$ cat src/rtl/mccpu_ctrl.sv
// Multi-cycle MIPS control unit: IF/ID/EX/MEM/WB phase FSM, combinational
// datapath enables/selects, and a retired-instruction counter.
module mccpu_ctrl (
   input  logic        clk,
   input  logic        rstn,
   input  logic [5:0]  Op,
   input  logic [5:0]  Funct,
   input  logic        Zero,
   output logic        PCWrite,
   output logic        IRWrite,
   output logic        RegWrite,
   output logic        MemWrite,
   output logic        ALUSrcA,
   output logic        ALUSrcB,
   output logic        EXTOp,
   output logic [2:0]  ALUOp,
   output logic        WDSel,
   output logic        GPRSel,
   output logic [1:0]  NPCOp,
   output logic        illegal,
   output logic [31:0] instr_cnt
);

   typedef enum logic [2:0] {
      S_IF  = 3'd0,
      S_ID  = 3'd1,
      S_EX  = 3'd2,
      S_MEM = 3'd3,
      S_WB  = 3'd4
   } state_t;

   localparam logic [5:0] OP_R    = 6'b000000;
   localparam logic [5:0] OP_ADDI = 6'b001000;
   localparam logic [5:0] OP_ORI  = 6'b001101;
   localparam logic [5:0] OP_LW   = 6'b100011;
   localparam logic [5:0] OP_SW   = 6'b101011;
   localparam logic [5:0] OP_BEQ  = 6'b000100;
   localparam logic [5:0] OP_J    = 6'b000010;

   localparam logic [5:0] F_ADD  = 6'b100000;
   localparam logic [5:0] F_SUB  = 6'b100010;
   localparam logic [5:0] F_AND  = 6'b100100;
   localparam logic [5:0] F_OR   = 6'b100101;
   localparam logic [5:0] F_SLT  = 6'b101010;
   localparam logic [5:0] F_SLTU = 6'b101011;
   localparam logic [5:0] F_SLL  = 6'b000000;

   localparam logic [2:0] ALU_NOP  = 3'b000;
   localparam logic [2:0] ALU_ADD  = 3'b001;
   localparam logic [2:0] ALU_SUB  = 3'b010;
   localparam logic [2:0] ALU_AND  = 3'b011;
   localparam logic [2:0] ALU_OR   = 3'b100;
   localparam logic [2:0] ALU_SLT  = 3'b101;
   localparam logic [2:0] ALU_SLTU = 3'b110;
   localparam logic [2:0] ALU_SLL  = 3'b111;

   localparam logic [1:0] NPC_PLUS4  = 2'b00;
   localparam logic [1:0] NPC_BRANCH = 2'b01;
   localparam logic [1:0] NPC_JUMP   = 2'b10;

   state_t      state_q, state_d;
   logic [31:0] cnt_q, cnt_d;
   logic        retire;
   logic        r_legal;
   logic        op_legal;
   logic [2:0]  r_aluop;

   always_comb begin
      r_legal = 1'b1;
      r_aluop = ALU_NOP;
      case (Funct)
         F_ADD:   r_aluop = ALU_ADD;
         F_SUB:   r_aluop = ALU_SUB;
         F_AND:   r_aluop = ALU_AND;
         F_OR:    r_aluop = ALU_OR;
         F_SLT:   r_aluop = ALU_SLT;
         F_SLTU:  r_aluop = ALU_SLTU;
         F_SLL:   r_aluop = ALU_SLL;
         default: r_legal = 1'b0;
      endcase
   end

   always_comb begin
      case (Op)
         OP_R:                                         op_legal = r_legal;
         OP_ADDI, OP_ORI, OP_LW, OP_SW, OP_BEQ, OP_J: op_legal = 1'b1;
         default:                                      op_legal = 1'b0;
      endcase
   end

   always_comb begin
      state_d  = state_q;
      retire   = 1'b0;
      PCWrite  = 1'b0;
      IRWrite  = 1'b0;
      RegWrite = 1'b0;
      MemWrite = 1'b0;
      ALUSrcA  = 1'b0;
      ALUSrcB  = 1'b0;
      EXTOp    = 1'b0;
      ALUOp    = ALU_NOP;
      WDSel    = 1'b0;
      GPRSel   = 1'b0;
      NPCOp    = NPC_PLUS4;
      illegal  = 1'b0;
      case (state_q)
         S_IF: begin
            IRWrite = 1'b1;
            PCWrite = 1'b1;
            state_d = S_ID;
         end
         S_ID: begin
            if (!op_legal) begin
               illegal = 1'b1;
               state_d = S_IF;
            end else if (Op == OP_J) begin
               PCWrite = 1'b1;
               NPCOp   = NPC_JUMP;
               retire  = 1'b1;
               state_d = S_IF;
            end else begin
               state_d = S_EX;
            end
         end
         S_EX: begin
            case (Op)
               OP_R: begin
                  ALUOp   = r_aluop;
                  ALUSrcA = (Funct == F_SLL);
                  state_d = S_WB;
               end
               OP_ADDI: begin
                  ALUSrcB = 1'b1;
                  EXTOp   = 1'b1;
                  ALUOp   = ALU_ADD;
                  state_d = S_WB;
               end
               OP_ORI: begin
                  ALUSrcB = 1'b1;
                  ALUOp   = ALU_OR;
                  state_d = S_WB;
               end
               OP_LW, OP_SW: begin
                  ALUSrcB = 1'b1;
                  EXTOp   = 1'b1;
                  ALUOp   = ALU_ADD;
                  state_d = S_MEM;
               end
               OP_BEQ: begin
                  ALUOp   = ALU_SUB;
                  NPCOp   = NPC_BRANCH;
                  PCWrite = Zero;
                  retire  = 1'b1;
                  state_d = S_IF;
               end
               default: state_d = S_IF;
            endcase
         end
         S_MEM: begin
            if (Op == OP_SW) begin
               MemWrite = 1'b1;
               retire   = 1'b1;
               state_d  = S_IF;
            end else if (Op == OP_LW) begin
               state_d = S_WB;
            end else begin
               state_d = S_IF;
            end
         end
         S_WB: begin
            RegWrite = 1'b1;
            GPRSel   = (Op != OP_R);
            WDSel    = (Op == OP_LW);
            retire   = 1'b1;
            state_d  = S_IF;
         end
         default: state_d = S_IF;
      endcase
   end

   // Counter wraps naturally at 32 bits.
   always_comb begin
      cnt_d = retire ? cnt_q + 32'd1 : cnt_q;
   end

   always_ff @(posedge clk or negedge rstn) begin
      if (!rstn) begin
         state_q <= S_IF;
         cnt_q   <= 32'd0;
      end else begin
         state_q <= state_d;
         cnt_q   <= cnt_d;
      end
   end

   assign instr_cnt = cnt_q;

endmodule
$ cat config.mk
export PLATFORM = ihp-sg13g2
export DESIGN_NAME = mccpu_ctrl
export DESIGN_NICKNAME = d
export VERILOG_FILES = /design/src/rtl/mccpu_ctrl.sv
export SDC_FILE = /design/constraint.sdc
export NUM_CORES = 1
export LEC_CHECK = 0
export ABC_AREA = 1
export BUFFER_PORTS_ARGS = -buffer_cell sg13g2_buf_2
export CAP_MARGIN = 20
export CORE_MARGIN = 20
export CORE_UTILIZATION = 50
export CTS_CLUSTER_DIAMETER = 80
export DETAILED_ROUTE_END_ITERATION = 16
export PLACE_DENSITY_LB_ADDON = 0.3
export SLEW_MARGIN = 20
export SYNTH_ARGS = -nofsm -noshare
export SYNTH_HDL_FRONTEND = slang
export SYNTH_SLANG_ARGS = --single-unit
export TNS_END_PERCENT = 100
$ cat constraint.sdc
create_clock -name clk -period 3.2 [get_ports clk]
set_input_delay 0.64 -clock clk [delete_from_list [all_inputs] [get_ports clk]]
set_output_delay 0.64 -clock clk [all_outputs]
set_load 0.03 [all_outputs]
$ cat ihp-sg13g2_excerpts/config.mk
# Some lines of ihp-sg13g2/config.mk
# The design's config.mk overrides what is set with ?=.
export DONT_USE_CELLS += \
sg13g2_lgcp_1 \
sg13g2_sighold \
sg13g2_slgcp_1 \
sg13g2_dfrbp_2
export IO_PLACER_V ?= Metal2
export IO_PLACER_H ?= Metal3
export MIN_ROUTING_LAYER    ?= Metal2
export MAX_ROUTING_LAYER    ?= Metal5
$ cat ihp-sg13g2_excerpts/tech.lef
# Some lines of ihp-sg13g2/lef/sg13g2_tech.lef
LAYER Metal1
  TYPE ROUTING ;
  DIRECTION HORIZONTAL ;
  PITCH 0.42 ;
  WIDTH 0.16 ;
END Metal1
LAYER Metal2
  TYPE ROUTING ;
  DIRECTION VERTICAL ;
  PITCH 0.48 ;
  WIDTH 0.20 ;
END Metal2
LAYER Metal3
  TYPE ROUTING ;
  DIRECTION HORIZONTAL ;
  PITCH 0.42 ;
  WIDTH 0.20 ;
END Metal3
LAYER Metal4
  TYPE ROUTING ;
  DIRECTION VERTICAL ;
  PITCH 0.48 ;
  WIDTH 0.20 ;
END Metal4
LAYER Metal5
  TYPE ROUTING ;
  DIRECTION HORIZONTAL ;
  PITCH 0.42 ;
  WIDTH 0.20 ;
END Metal5
# Some lines of ihp-sg13g2/lef/sg13g2_stdcell.lef
SITE CoreSite
  CLASS CORE ;
  SIZE 0.48 BY 3.78 ;
END CoreSite
$ cat ihp-sg13g2_excerpts/setRC.tcl
# Some lines of ihp-sg13g2/setRC.tcl
# kohm/um and pF/um, for estimates until the routed wires are extracted.
set_layer_rc -layer Metal2 -resistance 2.53519E-03 -capacitance 1.69121E-04
set_layer_rc -layer Metal3 -resistance 1.54329E-03 -capacitance 1.82832E-04
set_layer_rc -layer Metal4 -resistance 6.31424E-04 -capacitance 1.66454E-04
set_layer_rc -layer Metal5 -resistance 6.84051E-04 -capacitance 8.57431E-05
set_wire_rc -signal -resistance 2.07259E-03 -capacitance 1.73072E-04
set_wire_rc -clock -resistance 2.48603E-03 -capacitance 1.44812E-04
$ cat ihp-sg13g2_excerpts/cells.lib
/* Parts of the Liberty data used for synthesis and timing (excerpt, values as in the source). It
   holds, for a selection of cell families, the type with the most total area after synthesis of the
   first run. Some cells of the worst setup path after synthesis of the first run are included. Some
   of that path's arcs have their delay table, in full. Of an arc's conditions, only those that set
   its delay on the path are kept. Everything else is left out. */
/* ihp-sg13g2/lib/sg13g2_stdcell_typ_1p20V_25C.lib */
library (sg13g2_stdcell_typ_1p20V_25C) {
  delay_model : table_lookup;
  capacitive_load_unit (1,pf);
  leakage_power_unit : "1pW";
  time_unit : "1ns";
  voltage_unit : "1V";
  nom_temperature : 25;
  nom_voltage : 1.2;
  operating_conditions (sg13g2_stdcell_typ_1p20V_25C) {
    process : 1;
    temperature : 25;
    voltage : 1.2;
  }
  lu_table_template (TIMING_DELAY_7x7ds1) {
    variable_1 : input_net_transition;
    variable_2 : total_output_net_capacitance;
  }
  cell (sg13g2_a21o_1) {
    area : 12.7008;
    pin (X) {
      direction : "output";
      function : "((A1*A2)+B1)";
      max_capacitance : 0.3;
      timing () {
        related_pin : "B1";
        timing_sense : positive_unate;
        timing_type : combinational;
        when : "(A1 * !A2)";
        cell_rise (TIMING_DELAY_7x7ds1) {
          index_1 ("0.0186, 0.0966, 0.174, 0.3294, 0.6408, 1.263, 2.5074");
          index_2 ("0.001, 0.0234, 0.039, 0.0648, 0.108, 0.18, 0.3");
          values ( \
            "0.0528939, 0.119182, 0.162454, 0.234033, 0.353477, 0.552233, 0.883901", \
            "0.0869486, 0.154797, 0.198204, 0.269648, 0.389098, 0.588219, 0.919637", \
            "0.1082, 0.178382, 0.221807, 0.293328, 0.412742, 0.611809, 0.94361", \
            "0.137853, 0.21279, 0.256154, 0.327663, 0.447181, 0.64617, 0.977618", \
            "0.178423, 0.263195, 0.306937, 0.377996, 0.497731, 0.696729, 1.02797", \
            "0.22932, 0.331993, 0.376173, 0.446838, 0.56613, 0.765371, 1.09687", \
            "0.294517, 0.42102, 0.470715, 0.5439, 0.663556, 0.86313, 1.19448" \
          );
        }
      }
    }
    pin (A1) {
      direction : "input";
      capacitance : 0.00271758;
    }
    pin (A2) {
      direction : "input";
      capacitance : 0.00280734;
    }
    pin (B1) {
      direction : "input";
      capacitance : 0.00263163;
    }
  }
  cell (sg13g2_dfrbpq_1) {
    area : 48.9888;
    cell_leakage_power : 510.516;
    pin (Q) {
      direction : "output";
      function : "IQ";
      max_capacitance : 0.3;
    }
    pin (CLK) {
      direction : "input";
      capacitance : 0.00276968;
    }
    pin (D) {
      direction : "input";
      capacitance : 0.00141962;
    }
    pin (RESET_B) {
      direction : "input";
      capacitance : 0.00508666;
    }
    ff (IQ,IQN) {
      clear : "RESET_B'";
      clocked_on : "CLK";
      next_state : "D";
    }
  }
  cell (sg13g2_inv_2) {
    area : 7.2576;
    pin (Y) {
      direction : "output";
      function : "!(A)";
      max_capacitance : 0.6;
      timing () {
        related_pin : "A";
        timing_sense : negative_unate;
        timing_type : combinational;
        cell_rise (TIMING_DELAY_7x7ds1) {
          index_1 ("0.0186, 0.0966, 0.174, 0.3294, 0.6408, 1.263, 2.5074");
          index_2 ("0.001, 0.0468, 0.078, 0.1296, 0.216, 0.36, 0.6");
          values ( \
            "0.0178818, 0.0843021, 0.127549, 0.198992, 0.318416, 0.517816, 0.849262", \
            "0.0336635, 0.126716, 0.171697, 0.243441, 0.362913, 0.562381, 0.893961", \
            "0.0413265, 0.160105, 0.210484, 0.285225, 0.40538, 0.604393, 0.936297", \
            "0.0504743, 0.212087, 0.275556, 0.362528, 0.490817, 0.692684, 1.02415", \
            "0.0607632, 0.287058, 0.372857, 0.486796, 0.641531, 0.862875, 1.20346", \
            "0.0707555, 0.383972, 0.507, 0.661913, 0.86813, 1.14253, 1.5285", \
            "0.0768273, 0.504002, 0.678295, 0.903117, 1.18919, 1.56176, 2.05379" \
          );
        }
      }
    }
    pin (A) {
      direction : "input";
      capacitance : 0.00567488;
    }
  }
  cell (sg13g2_nand2_1) {
    area : 7.2576;
    cell_leakage_power : 81.2456;
    pin (Y) {
      direction : "output";
      function : "!(A*B)";
      max_capacitance : 0.3;
    }
    pin (A) {
      direction : "input";
      capacitance : 0.00288593;
    }
    pin (B) {
      direction : "input";
      capacitance : 0.00297812;
    }
  }
  cell (sg13g2_nor2_1) {
    area : 7.2576;
    cell_leakage_power : 82.9235;
    pin (Y) {
      direction : "output";
      function : "!(A+B)";
      max_capacitance : 0.3;
    }
    pin (A) {
      direction : "input";
      capacitance : 0.00304068;
    }
    pin (B) {
      direction : "input";
      capacitance : 0.00291906;
    }
  }
  cell (sg13g2_xnor2_1) {
    area : 14.5152;
    cell_leakage_power : 194.767;
    pin (Y) {
      direction : "output";
      function : "!(A^B)";
      max_capacitance : 0.3;
    }
    pin (A) {
      direction : "input";
      capacitance : 0.00562179;
    }
    pin (B) {
      direction : "input";
      capacitance : 0.00508831;
    }
  }
}
Yosys cells after proc, flatten, opt, wreduce, memory -nomap -nowiden
Index checks and enable logic that the tools add are counted.
{ "classes": {"eq_ne": 16, "n_addsub": 1, "n_reduce_logical": 10, "n_mux": 35} }
{ "op_table": {"columns": ["cell", "n"], "rows": [
  ["$eq A6 B6 Y1 const B", 8],
  ["$add A32 B1 Y32 const B", 1],
  ["$pmux W3 S4", 2],
  ["$pmux W3 S7", 1],
  ["$mux W1", 20],
  ["$eq A6 B4 Y1 const B", 2],
  ["$logic_not A6 Y1", 2],
  ["$mux W3", 3],
  ["$mux W2", 4],
  ["$reduce_or A7 Y1", 1],
  ["$eq A3 B2 Y1 const B", 2],
  ["$eq A6 B2 Y1 const B", 1],
  ["$eq A6 B3 Y1 const B", 1],
  ["$pmux W3 S2", 1],
  ["$reduce_bool A6 Y1", 1],
  ["$reduce_or A3 Y1", 2],
  ["$reduce_or A6 Y1", 1],
  ["$pmux W1 S4", 1],
  ["$pmux W2 S2", 1],
  ["$reduce_or A4 Y1", 1],
  ["$eq A3 B1 Y1 const B", 1],
  ["$eq A3 B3 Y1 const B", 1],
  ["$logic_not A3 Y1", 1],
  ["$pmux W1 S3", 1],
  ["other kinds (2)", 2]
]} }
{ "word_totals": {"word_cells": 64, "output_inout_bits": 47, "register_bits": 35} }

Depth between registers and ports, before layout
Gate-level depths: netlist of the first run.
{ "logic_depth": {"depth_word": 6, "mapped_depth": 13} }

Worst setup path after synthesis of the first run
Ideal clock, no wire load.
{ "synth_path": {"kind": "input to output", "from": "input Op[0]", "to": "output ALUOp[0]", "required_time_ns": 2.560, "cell_stages": 6, "arrival_time_ns": 1.469, "slack_ns": 1.091, "cell_sequence": "inv_2 -> nand3_1 -> nor3_1 -> a22oi_1 -> nor2_1 -> a21o_1"} }
{ "synth_between": {"elab_chain_len": 4, "word_cells_on_any_way": 9} }
{ "synth_rtl": {"columns": ["item", "line", "rtl"], "rows": [
  ["start: declaration", "6", "input logic [5:0] Op,"],
  ["$eq A6 B6 Y1 / $eq A6 B4 Y1 (equally long branches)", "126", "case (Op)"],
  ["$reduce_or A3 Y1 (no line)", null, null],
  ["$pmux W3 S4 *", "126", null],
  ["$mux W3 *", "106", "case (state_q)"],
  ["end: declaration", "16", "output logic [2:0] ALUOp,"]
]} }
Mark *: on every way between the ends. The rest lies on a longest branch, timed or not.

Worst setup path in the final report of the first run
{ "layout_path": {"from": "input Op[0]", "to": "output ALUOp[2]"} }
The elaborated chain is that of the path after synthesis.

Use of the excerpt's cells after synthesis of the first run
{ "synth_cell_usage": {"columns": ["cell", "n", "total_area_um2"], "rows": [
  ["dfrbpq_1", 35, 1714.6],
  ["xnor2_1", 15, 217.7],
  ["nor2_1", 27, 196.0],
  ["nand2_1", 24, 174.2],
  ["a21o_1", 2, 25.4],
  ["inv_2", 3, 21.8],
  ["types not in the excerpt (20)", 124, 1150.3],
  ["total", 230, 3499.9]
]} }

Slew, load and delay along the worst setup path after synthesis of the first run
Ideal clock, no wire load.
{ "synth_launch": {"kind": "input to output", "port_arrival_ns": 0.6400} }
{ "synth_arcs": {"columns": ["cell", "arc", "edges", "input_transition_ns", "fanout", "load_pF", "cell_delay_ns"], "rows": [
  ["inv_2", "A -> Y", "fall -> rise", 0.0000, 2, 0.0088, 0.0244],
  ["nand3_1", "C -> Y", "rise -> fall", 0.0220, 3, 0.0078, 0.0995],
  ["nor3_1", "C -> Y", "fall -> rise", 0.0880, 2, 0.0060, 0.1229],
  ["a22oi_1", "B2 -> Y", "rise -> fall", 0.1224, 3, 0.0089, 0.1062],
  ["nor2_1", "B -> Y", "fall -> rise", 0.0931, 2, 0.0327, 0.2554],
  ["a21o_1", "B1 -> X", "rise -> rise", 0.2830, 1, 0.0300, 0.2209]
]} }
{ "synth_capture": {"arrival_time_ns": 1.4692, "required_time_ns": 2.5600, "slack_ns": 1.0908} }

==> results of run 1 <==
## worst max-delay path, stage by stage
cell and delay (ns):
buf_2 0.07, inv_2 0.04, nand3_1 0.12, nor3_1 0.16, inv_1 0.07, nor2_1 0.06
inv_1 0.05, nor2_1 0.10, inv_1 0.06, a21oi_1 0.09, nand2b_1 0.09, buf_2 0.12
## state kept, by name, summed over array words and instances (netlist names)
signal,cells
instr_cnt,32
state_q,3
## report_power, final
group / internal [W] / switching (W)
registers: 0.000621 / 0.0000159
clock network: 0.000108 / 0.0000995
logic: 0.0000461 / 0.0000850
total: 0.000774 / 0.000200
## final cells by class
type / count / area (sq um) / area share, %
Multi-Input combinational cell: 160 / 1590 / 37.4
Inverter: 34 / 191 / 4.49
Clock inverter: 5 / 27.2 / 0.642
Clock buffer: 9 / 131 / 3.08
Sequential cell: 35 / 1710 / 40.5
Timing Repair Buffer: 66 / 590 / 13.9
## cell usage after synthesis
library cell and number:
a21o_1 2, a21oi_1 9, a22oi_1 2, and2_1 1, buf_2 1, dfrbpq_1 35
inv_1 31, inv_2 3, mux2_1 1, nand2_1 24, nand2_2 5, nand2b_1 4
nand2b_2 1, nand3_1 14, nand3b_1 2, nand4_1 4, nor2_1 27, nor2_2 1
nor2b_1 10, nor2b_2 4, nor3_1 12, nor3_2 3, nor4_1 2, o21ai_1 7
xnor2_1 15, xor2_1 10
## per-layer routing
metal   vias to the layer above  part of all wire, %
Metal1                      915                    -
Metal2                      685                   56
Metal3                       10                   44
Metal4                        0                 0.74
Metal5                        -                    0
## cells by family after synthesis
kind of cell              after synthesis  synth area share, %
AOI/OAI and AO/OA                      20                 5.49
DFF                                    35                 49.0
xor gates and xnor gates               25                 10.4
buffers and inverters                  35                 5.70
muxes                                   1                0.518
and+or+nand+nor                       114                 28.9
## worst max-delay path by stage
| stage | from | endpoint | slack (ns) | cells after the start |
|---|---|---|---|---|
| 6_report | Op[0] | ALUOp[2] | 0.89 | 12 |
| 5_1_grt | Op[5] | ALUOp[2] | 0.74 | 12 |
| 4_1_cts | Op[0] | ALUOp[2] | 0.90 | 12 |
| 3_5_place_dp | Op[0] | ALUOp[2] | 0.90 | 12 |
| 3_3_place_gp | Op[0] | ALUOp[2] | 0.95 | 12 |
| 2_1_floorplan | Op[0] | ALUOp[0] | 1.09 | 6 |
## stage by stage
stage          hold slack, ns  total power [W]  utilization, %  worst slack, ns  cells
6_report                0.275         0.000975            64.3            0.889    309
5_1_grt                 0.284          0.00101            64.3            0.738    309
4_1_cts                 0.280         0.000982            64.3            0.901    309
3_5_place_dp            0.266         0.000777            61.9            0.904    295
3_3_place_gp            0.266         0.000775            61.9            0.946    295
2_1_floorplan           0.291         0.000722               -             1.09    230
==> results.cfg, run 1 <==
[global_route]
grt_usage_pct = 5.97
grt_overflow = 0
grt_max_degree = 9
use_metal3_pct = 9.25
grt_pass1_wl_um = 10400
busiest_layer = Metal2
grt_pass1_vias = 1732
metal2_usage_pct = 15.4
grt.metal4_usage_pct = 0
antenna_found_initial = 0

[min_path]
min_to = instr_cnt[31]$_DFFE_PN0P_
hold_start = instr_cnt[31]$_DFFE_PN0P_
hold_path.class = register to register
hold_depth = 1

[clock_tree]
h-tree-depth = 3
postCtsHoldBufs = 0
post-cts-setup-buffer-count = 0
cts_tree = done
cts_root_buf = buf_4
cts_buffers = 9
cts_buffer_depth = 2
clk_latency_ns = 0.22
cts.clk_slew.worst_paths_ns = 0.04
clock-sinks = 35
cts_resized = 0

[final_layout]
num_antenna_cells = 0
drive_above_1_share_pct = 28.2
final_common_cell = buf_2
layout.nets = 321
final_cell_mix = buf_2, inv_1, dfrbpq_1
finalInstanceArea_sq_um = 4240
area_delta_synth_final_pct = 21.1
fillers = 342

[drt]
drt-metal2-wl_um = 3530
drt-pass1-iter-count = 4
first_iter_violations = 51
drt_wl_total_um = 6330
num_vias = 1610
viasPerCell = 5.21
drc = 0
wl_per_cell_um = 20.5
ant_nets = 0
dr_wl_metal4_um = 47
metal3RoutedLength_um = 2760

[worst_setup_path]
end_kind = output port
start_kind = primary input
r2r_slack_ns = 1.60
worstPathRequired_ns = 2.56
criticalPathCategory = primary input to output port
rr_worst_depth = 10
timing.rr.end = instr_cnt[25]$_DFFE_PN0P_
arrival_ns = 1.67
reg2reg_from = instr_cnt[4]$_DFFE_PN0P_
cp_max_fo = 3

[pwr]
ir_drop_v = 0.00462
pwr_density_cell_nw_per_um2 = 230
p_leak_nw = 169

[timing]
post-route-period-util_pct = 72.2
drv_fanout = 0
rsz0062_at_grt = no
hold_viol_final = 0
finClkSkew_ns = 0.00671
min_period_ns = 2.31
fmax_ghz = 0.433
worst_pin_slew_ns = 0.222
setup-violations-final = 0
slew-limit-headroom_pct = 91.2
tns_ns = 0
slew_violations = 0

[run]
cap_viol_max_count = 0

[synthesis]
netlist_area_sq_um = 3500
synth_area_per_cell_sq_um = 15.2
ys_seq_elements = 35
yosysSeqAreaShare_pct = 49.0
synthCells = 230
ys_warn_count = 1
yosysUniqueCellTypes = 26
netlist.area_leader.share_pct = 49.0
yosys-top-cells-area = dfrbpq_1, xnor2_1, nor2_1, nand2_1, inv_1
syn-num-nets = 245
yosysTopAreaCell = dfrbpq_1

[outcome]
outcome = completed

[floorplanning]
start_util_pct = 53.1
nWellTaps = 0
rows = 21
die_height_um = 124
die_w_um = 124
core_sq_um = 6590
ioPinCount = 62
die_area_sq_um = 15300

[placed_design]
post_dp_cell_area_sq_um = 4080
portBuffers = 61
dp_hpwl_um = 5290
gp_congestion = 0.555
Power figures use the tool's default switching activity.
==> inputs of run 2 (changes only) <==
- ABC_AREA: 1 -> 0
- clock period: 3.2 -> 2.35 ns (I/O delays scaled with it)
==> run 2 against run 1 <==
Net effect:
- hold slack improved by 0.0092 ns
- combinational power up 37%
- clock skew is 0.0035 ns lower
- via count rose by 11%
- final area up 4.6%
- synthesized cell count down 0.87%
- core utilization shrank 2.9 points
- global-route usage is 0.30 points higher
- area after synthesis up 9.1%
- total power grew 34%
- register-to-register slack got worse by 0.76 ns
- clock-buffer cell count unchanged
- critical path type unchanged
- critical endpoint is now PCWrite
==> results.cfg, run 2 <==
[floorplanning]
ioPinCount = 62
die_area_sq_um = 16200
start_util_pct = 52.9
die_w_um = 127
core_sq_um = 7220
nWellTaps = 0
die_height_um = 127
rows = 22

[timing]
drv_fanout = 0
slew_violations = 0
fmax_ghz = 0.509
slew-limit-headroom_pct = 88.8
hold_viol_final = 0
rsz0062_at_grt = no
finClkSkew_ns = 0.00319
tns_ns = 0
worst_pin_slew_ns = 0.281
post-route-period-util_pct = 83.6
min_period_ns = 1.96
setup-violations-final = 0

[global_route]
grt_max_degree = 9
grt_overflow = 0
grt_usage_pct = 6.27
antenna_found_initial = 0
grt_pass1_vias = 1865
metal2_usage_pct = 16.2
busiest_layer = Metal2
grt.metal4_usage_pct = 0
use_metal3_pct = 9.73
grt_pass1_wl_um = 11300

[synthesis]
synthSimpleGateAreaFrac_pct = 29.5
yosysTopAreaCell = dfrbpq_1
yosys.cell_count.top_type = dfrbpq_1
synth_flop_cell = dfrbpq_1
synth_common_cells = dfrbpq_1, xnor2_1, nand3_1, nand4_1
ys_seq_elements = 35
ys_warn_count = 1
netlist_area_sq_um = 3820
netlist.area_leader.share_pct = 44.9
yosysUniqueCellTypes = 30
synthCells = 228
yosys-top-cells-area = dfrbpq_1, xnor2_1, nand4_1, nand3_1, buf_8
synth_area_per_cell_sq_um = 16.8
synth_xor_xnor_area_share_pct = 12.5
synth-compound-area-share_pct = 6.27
synth_comb_area_leader = simple AND/OR/NAND/NOR gates
synth_mux_area_share_pct = 0
syn-num-nets = 243
yosysSeqAreaShare_pct = 44.9

[min_path]
hold_path.class = register to register

[drt]
viasPerCell = 5.80
first_iter_violations = 116
wl_per_cell_um = 22.8
drt-pass1-iter-count = 4
drt_wl_total_um = 7040
ant_nets = 0
drc = 0
num_vias = 1785

[worst_setup_path]
cp_top_family = simple AND/OR/NAND/NOR gates
cp.depth = 6
crit_top_cell = buf_2
crit_path_cell_trace = buf_2 -> nor3_1 -> nand3_1 -> nor4_1 -> a21o_1 -> buf_2
rr_worst_depth = 8
timing.rr.end = instr_cnt[29]$_DFFE_PN0P_
worstPathRequired_ns = 1.88
cp-startpoint = Op[5]
end_kind = output port
reg2reg_from = state_q[1]$_DFF_PN0_
cp_max_fo = 7
arrival_ns = 1.49
r2r_slack_ns = 0.84
slowest_stage = nor4_1
path_buf_inv = 2
start_kind = primary input
endpoint = PCWrite
slowest_delay_ns = 0.27
criticalPathCategory = primary input to output port

[clock_tree]
h-tree-depth = 3
cts.clk_slew.worst_paths_ns = 0.04
cts_root_buf = buf_4
cts_buffer_depth = 2
cts_buffers = 9
cts_tree = done
post-cts-setup-buffer-count = 0
postCtsHoldBufs = 0
clk_latency_ns = 0.22
cts_resized = 0
clock-sinks = 35

[final_layout]
num_antenna_cells = 0
layout.nets = 320
drive_above_1_share_pct = 24.7
final_cells = 308
final_cell_mix = buf_2, dfrbpq_1, xnor2_1
final_util_pct = 61.4
largest_register_ffs = 32
fillers = 399
area_delta_synth_final_pct = 16.1
final_common_cell = buf_2

[pwr]
pwr_density_cell_nw_per_um2 = 295
power_w = 0.00131
ir_drop_v = 0.00157
p_leak_nw = 195

[placed_design]
placedCellCount = 294
portBuffers = 61
gp_congestion = 0.535
dp_hpwl_um = 5720

[run]
cap_viol_max_count = 0

[outcome]
outcome = completed
[run 2: report_power, final]
part	switching (W)	internal, W
combinational	0.000112	0.0000664
clock	0.000133	0.000146
sequential	0.0000164	0.000835
[run 2: worst reg2reg max path, stage by stage (launching register included)]
cell and delay [ns]:
dfrbpq_1 0.18, buf_1 0.16, nor2b_1 0.14, nand4_1 0.13, a21o_2 0.19, a21oi_2 0.15
buf_1 0.18, nand4_1 0.15, xnor2_1 0.12
[run 2: final cells by class]
| type | count | area [sq um] | share of cell area [%] |
|---|---|---|---|
| Sequential cell | 35 | 1710 | 38.7 |
| Multi-Input combinational cell | 174 | 1850 | 41.7 |
| Clock buffer | 9 | 131 | 2.95 |
| Clock inverter | 5 | 27.2 | 0.614 |
| Inverter | 8 | 43.5 | 0.982 |
| Timing Repair Buffer | 77 | 670 | 15.1 |
[run 2: metrics by stage]
step                      hold WS, ns  area [sq um]  setup WS (ns)
after CTS                       0.285          4430          0.383
after global placement          0.270          4270          0.430
after global routing            0.295          4430          0.276
after detailed placement        0.274          4270          0.391
after floorplan                 0.341          3820          0.227
final                           0.284          4430          0.385
[run 2: worst min-delay path by stage]
| stage | start | end | cells after the start |
|---|---|---|---|
| after CTS | instr_cnt[31]$_DFFE_PN0P_ | instr_cnt[31]$_DFFE_PN0P_ | 1 |
| final | instr_cnt[31]$_DFFE_PN0P_ | instr_cnt[31]$_DFFE_PN0P_ | 1 |
| after global placement | instr_cnt[31]$_DFFE_PN0P_ | instr_cnt[31]$_DFFE_PN0P_ | 1 |
| after detailed placement | instr_cnt[31]$_DFFE_PN0P_ | instr_cnt[31]$_DFFE_PN0P_ | 1 |
| after floorplan | state_q[1]$_DFF_PN0_ | state_q[1]$_DFF_PN0_ | 2 |
| after global routing | instr_cnt[31]$_DFFE_PN0P_ | instr_cnt[31]$_DFFE_PN0P_ | 1 |
[run 2: layer usage]
layer   vias to the layer above  wire, um
Metal5                        -        17
Metal4                        3       113
Metal3                       23      2960
Metal2                      781      3950
Metal1                      978         -
[run 2: logic make-up after synthesis]
| group | after synthesis |
|---|---|
| AND/OR/NAND/NOR | 117 |
| flip-flops | 35 |
| XOR/XNOR | 33 |
| AO/OA/AOI/OAI | 24 |
| buffers and inverters | 19 |
==> inputs of run 3 (changes only) <==
- clock period: 2.35 -> 2.02 ns (I/O delays scaled with it)
==> run 3 against run 2 <==
Net effect:
- non-clock buffer count down 1
- combinational power grew 15%
- sequential power is 17% higher
- hold slack barely moved
- sequential share of layout area about the same
- clock power increased by 18%
- global-route usage increased by 0.083 points
- via count decreased by 0.78%
- worst setup slack lost 0.15 ns
- critical endpoint is now ALUOp[0]
- largest power group unchanged
- highest routed layer is now Metal4
==> results.cfg, run 3 (synthesized netlist as in run 2, its figures left out) <==
[outcome]
outcome = completed

[final_layout]
regArea_sq_um = 1710
largest_register_ffs = 32
num_antenna_cells = 0
drive_above_1_share_pct = 25.1
area_delta_synth_final_pct = 16.2
final_common_cell = buf_2
fillers = 402
multiInputGateArea_sq_um = 1860
layout.nets = 319
finalInstanceArea_sq_um = 4440
final_cells = 307
final_cell_mix = buf_2, dfrbpq_1, xnor2_1

[clock_tree]
post-cts-setup-buffer-count = 0
cts_buffers = 9
h-tree-depth = 3
clk_latency_ns = 0.22
postCtsHoldBufs = 0
cts_tree = done
cts.clk_slew.worst_paths_ns = 0.04
cts_root_buf = buf_4
clock-sinks = 35
cts_buffer_depth = 2

[worst_setup_path]
cp_max_fo = 7
worstPathRequired_ns = 1.62
criticalPathCategory = primary input to output port
end_kind = output port
start_kind = primary input
arrival_ns = 1.38

[run]
cap_viol_max_count = 0

[placed_design]
dp_hpwl_um = 5840
gp_congestion = 0.534
dp_slack_ns = 0.164
post_dp_cell_area_sq_um = 4270
placedCellCount = 293
portBuffers = 61

[floorplanning]
rows = 22
start_util_pct = 52.9
die_w_um = 127
die_area_sq_um = 16200
core_sq_um = 7220
ioPinCount = 62
die_height_um = 127
nWellTaps = 0

[global_route]
antenna_found_initial = 0
grt_overflow = 0
grt_pass1_wl_um = 11400
grt_max_degree = 9
grt_pass1_vias = 1788
grt_usage_pct = 6.35

[drt]
drt-pass1-iter-count = 4
num_vias = 1771
ant_nets = 0
drc = 0
drt_wl_total_um = 7190
first_iter_violations = 137
wl_per_cell_um = 23.4
viasPerCell = 5.77

[pwr]
pwr_density_cell_nw_per_um2 = 344
ir_drop_v = 0.00268
p_leak_nw = 193
power_w = 0.00153

[timing]
slew-limit-headroom_pct = 90.0
fmax_ghz = 0.559
post-route-period-util_pct = 88.6
setup-violations-final = 0
min_period_ns = 1.79
setup_slack_ns = 0.231
tns_ns = 0
hold_viol_final = 0
slew_violations = 0
finClkSkew_ns = 0.00424
drv_fanout = 0
rsz0062_at_grt = no
worst_pin_slew_ns = 0.250

[min_path]
hold_path.class = register to register
==> run 3: final timing paths <==
| kind | from | end | slack, ns | cells past startpoint |
|---|---|---|---|---|
| worst max-delay path | Op[5] | ALUOp[0] | 0.23 | 7 |
| worst min-delay path | instr_cnt[31]$_DFFE_PN0P_ | instr_cnt[31]$_DFFE_PN0P_ | 0.28 | 1 |
| worst max register to register | state_q[1]$_DFF_PN0_ | instr_cnt[15]$_DFFE_PN0P_ | 0.48 | 8 |
| worst min register to register | instr_cnt[31]$_DFFE_PN0P_ | instr_cnt[31]$_DFFE_PN0P_ | 0.28 | 1 |
| max in group asynchronous | rstn | instr_cnt[16]$_DFFE_PN0P_ | 1.28 | 2 |
| min in group asynchronous | rstn | instr_cnt[15]$_DFFE_PN0P_ | 0.42 | 1 |
==> run 3: report_power, final <==
| part | internal, W | switching, W |
|---|---|---|
| clock network | 0.000170 | 0.000158 |
| logic | 0.0000772 | 0.000128 |
| registers | 0.000972 | 0.0000210 |
==> run 3: layout make-up <==
type,instances,share of cell area [%]
Multi-Input combinational cell,174,41.9
Timing Repair Buffer,76,14.9
Sequential cell,35,38.7
Clock buffer,9,2.94
Clock inverter,5,0.613
Inverter,8,0.982
==> run 3: timing repair <==
action                                  4_1_cts  5_1_grt
endpoints found under the setup margin        0        1
resized for setup                             0        1
hold endpoints to repair                      0        0
==> run 3: layer usage <==
metal	part of all wire, %	wire length [um]	GRT usage, %	vias to the layer above
Metal1	-	-	-	973
Metal2	57	4100	17.4	759
Metal3	41	2960	9.06	39
Metal4	1.9	134	0	0
Metal5	0	0	0	-
==> run 3: stage by stage <==
step,hold WS (ns),util [%]
after floorplan,0.341,-
after global placement,0.270,59.1
after detailed placement,0.272,59.1
after CTS,0.283,61.3
after global routing,0.297,61.4
final,0.284,61.4
==> run 3: worst max-delay path, cell delays in order <==
cell	delay, ns
buf_2	0.10
nor3_1	0.17
nand3_1	0.24
nand2b_1	0.17
nor3_1	0.11
or2_1	0.08
buf_2	0.11
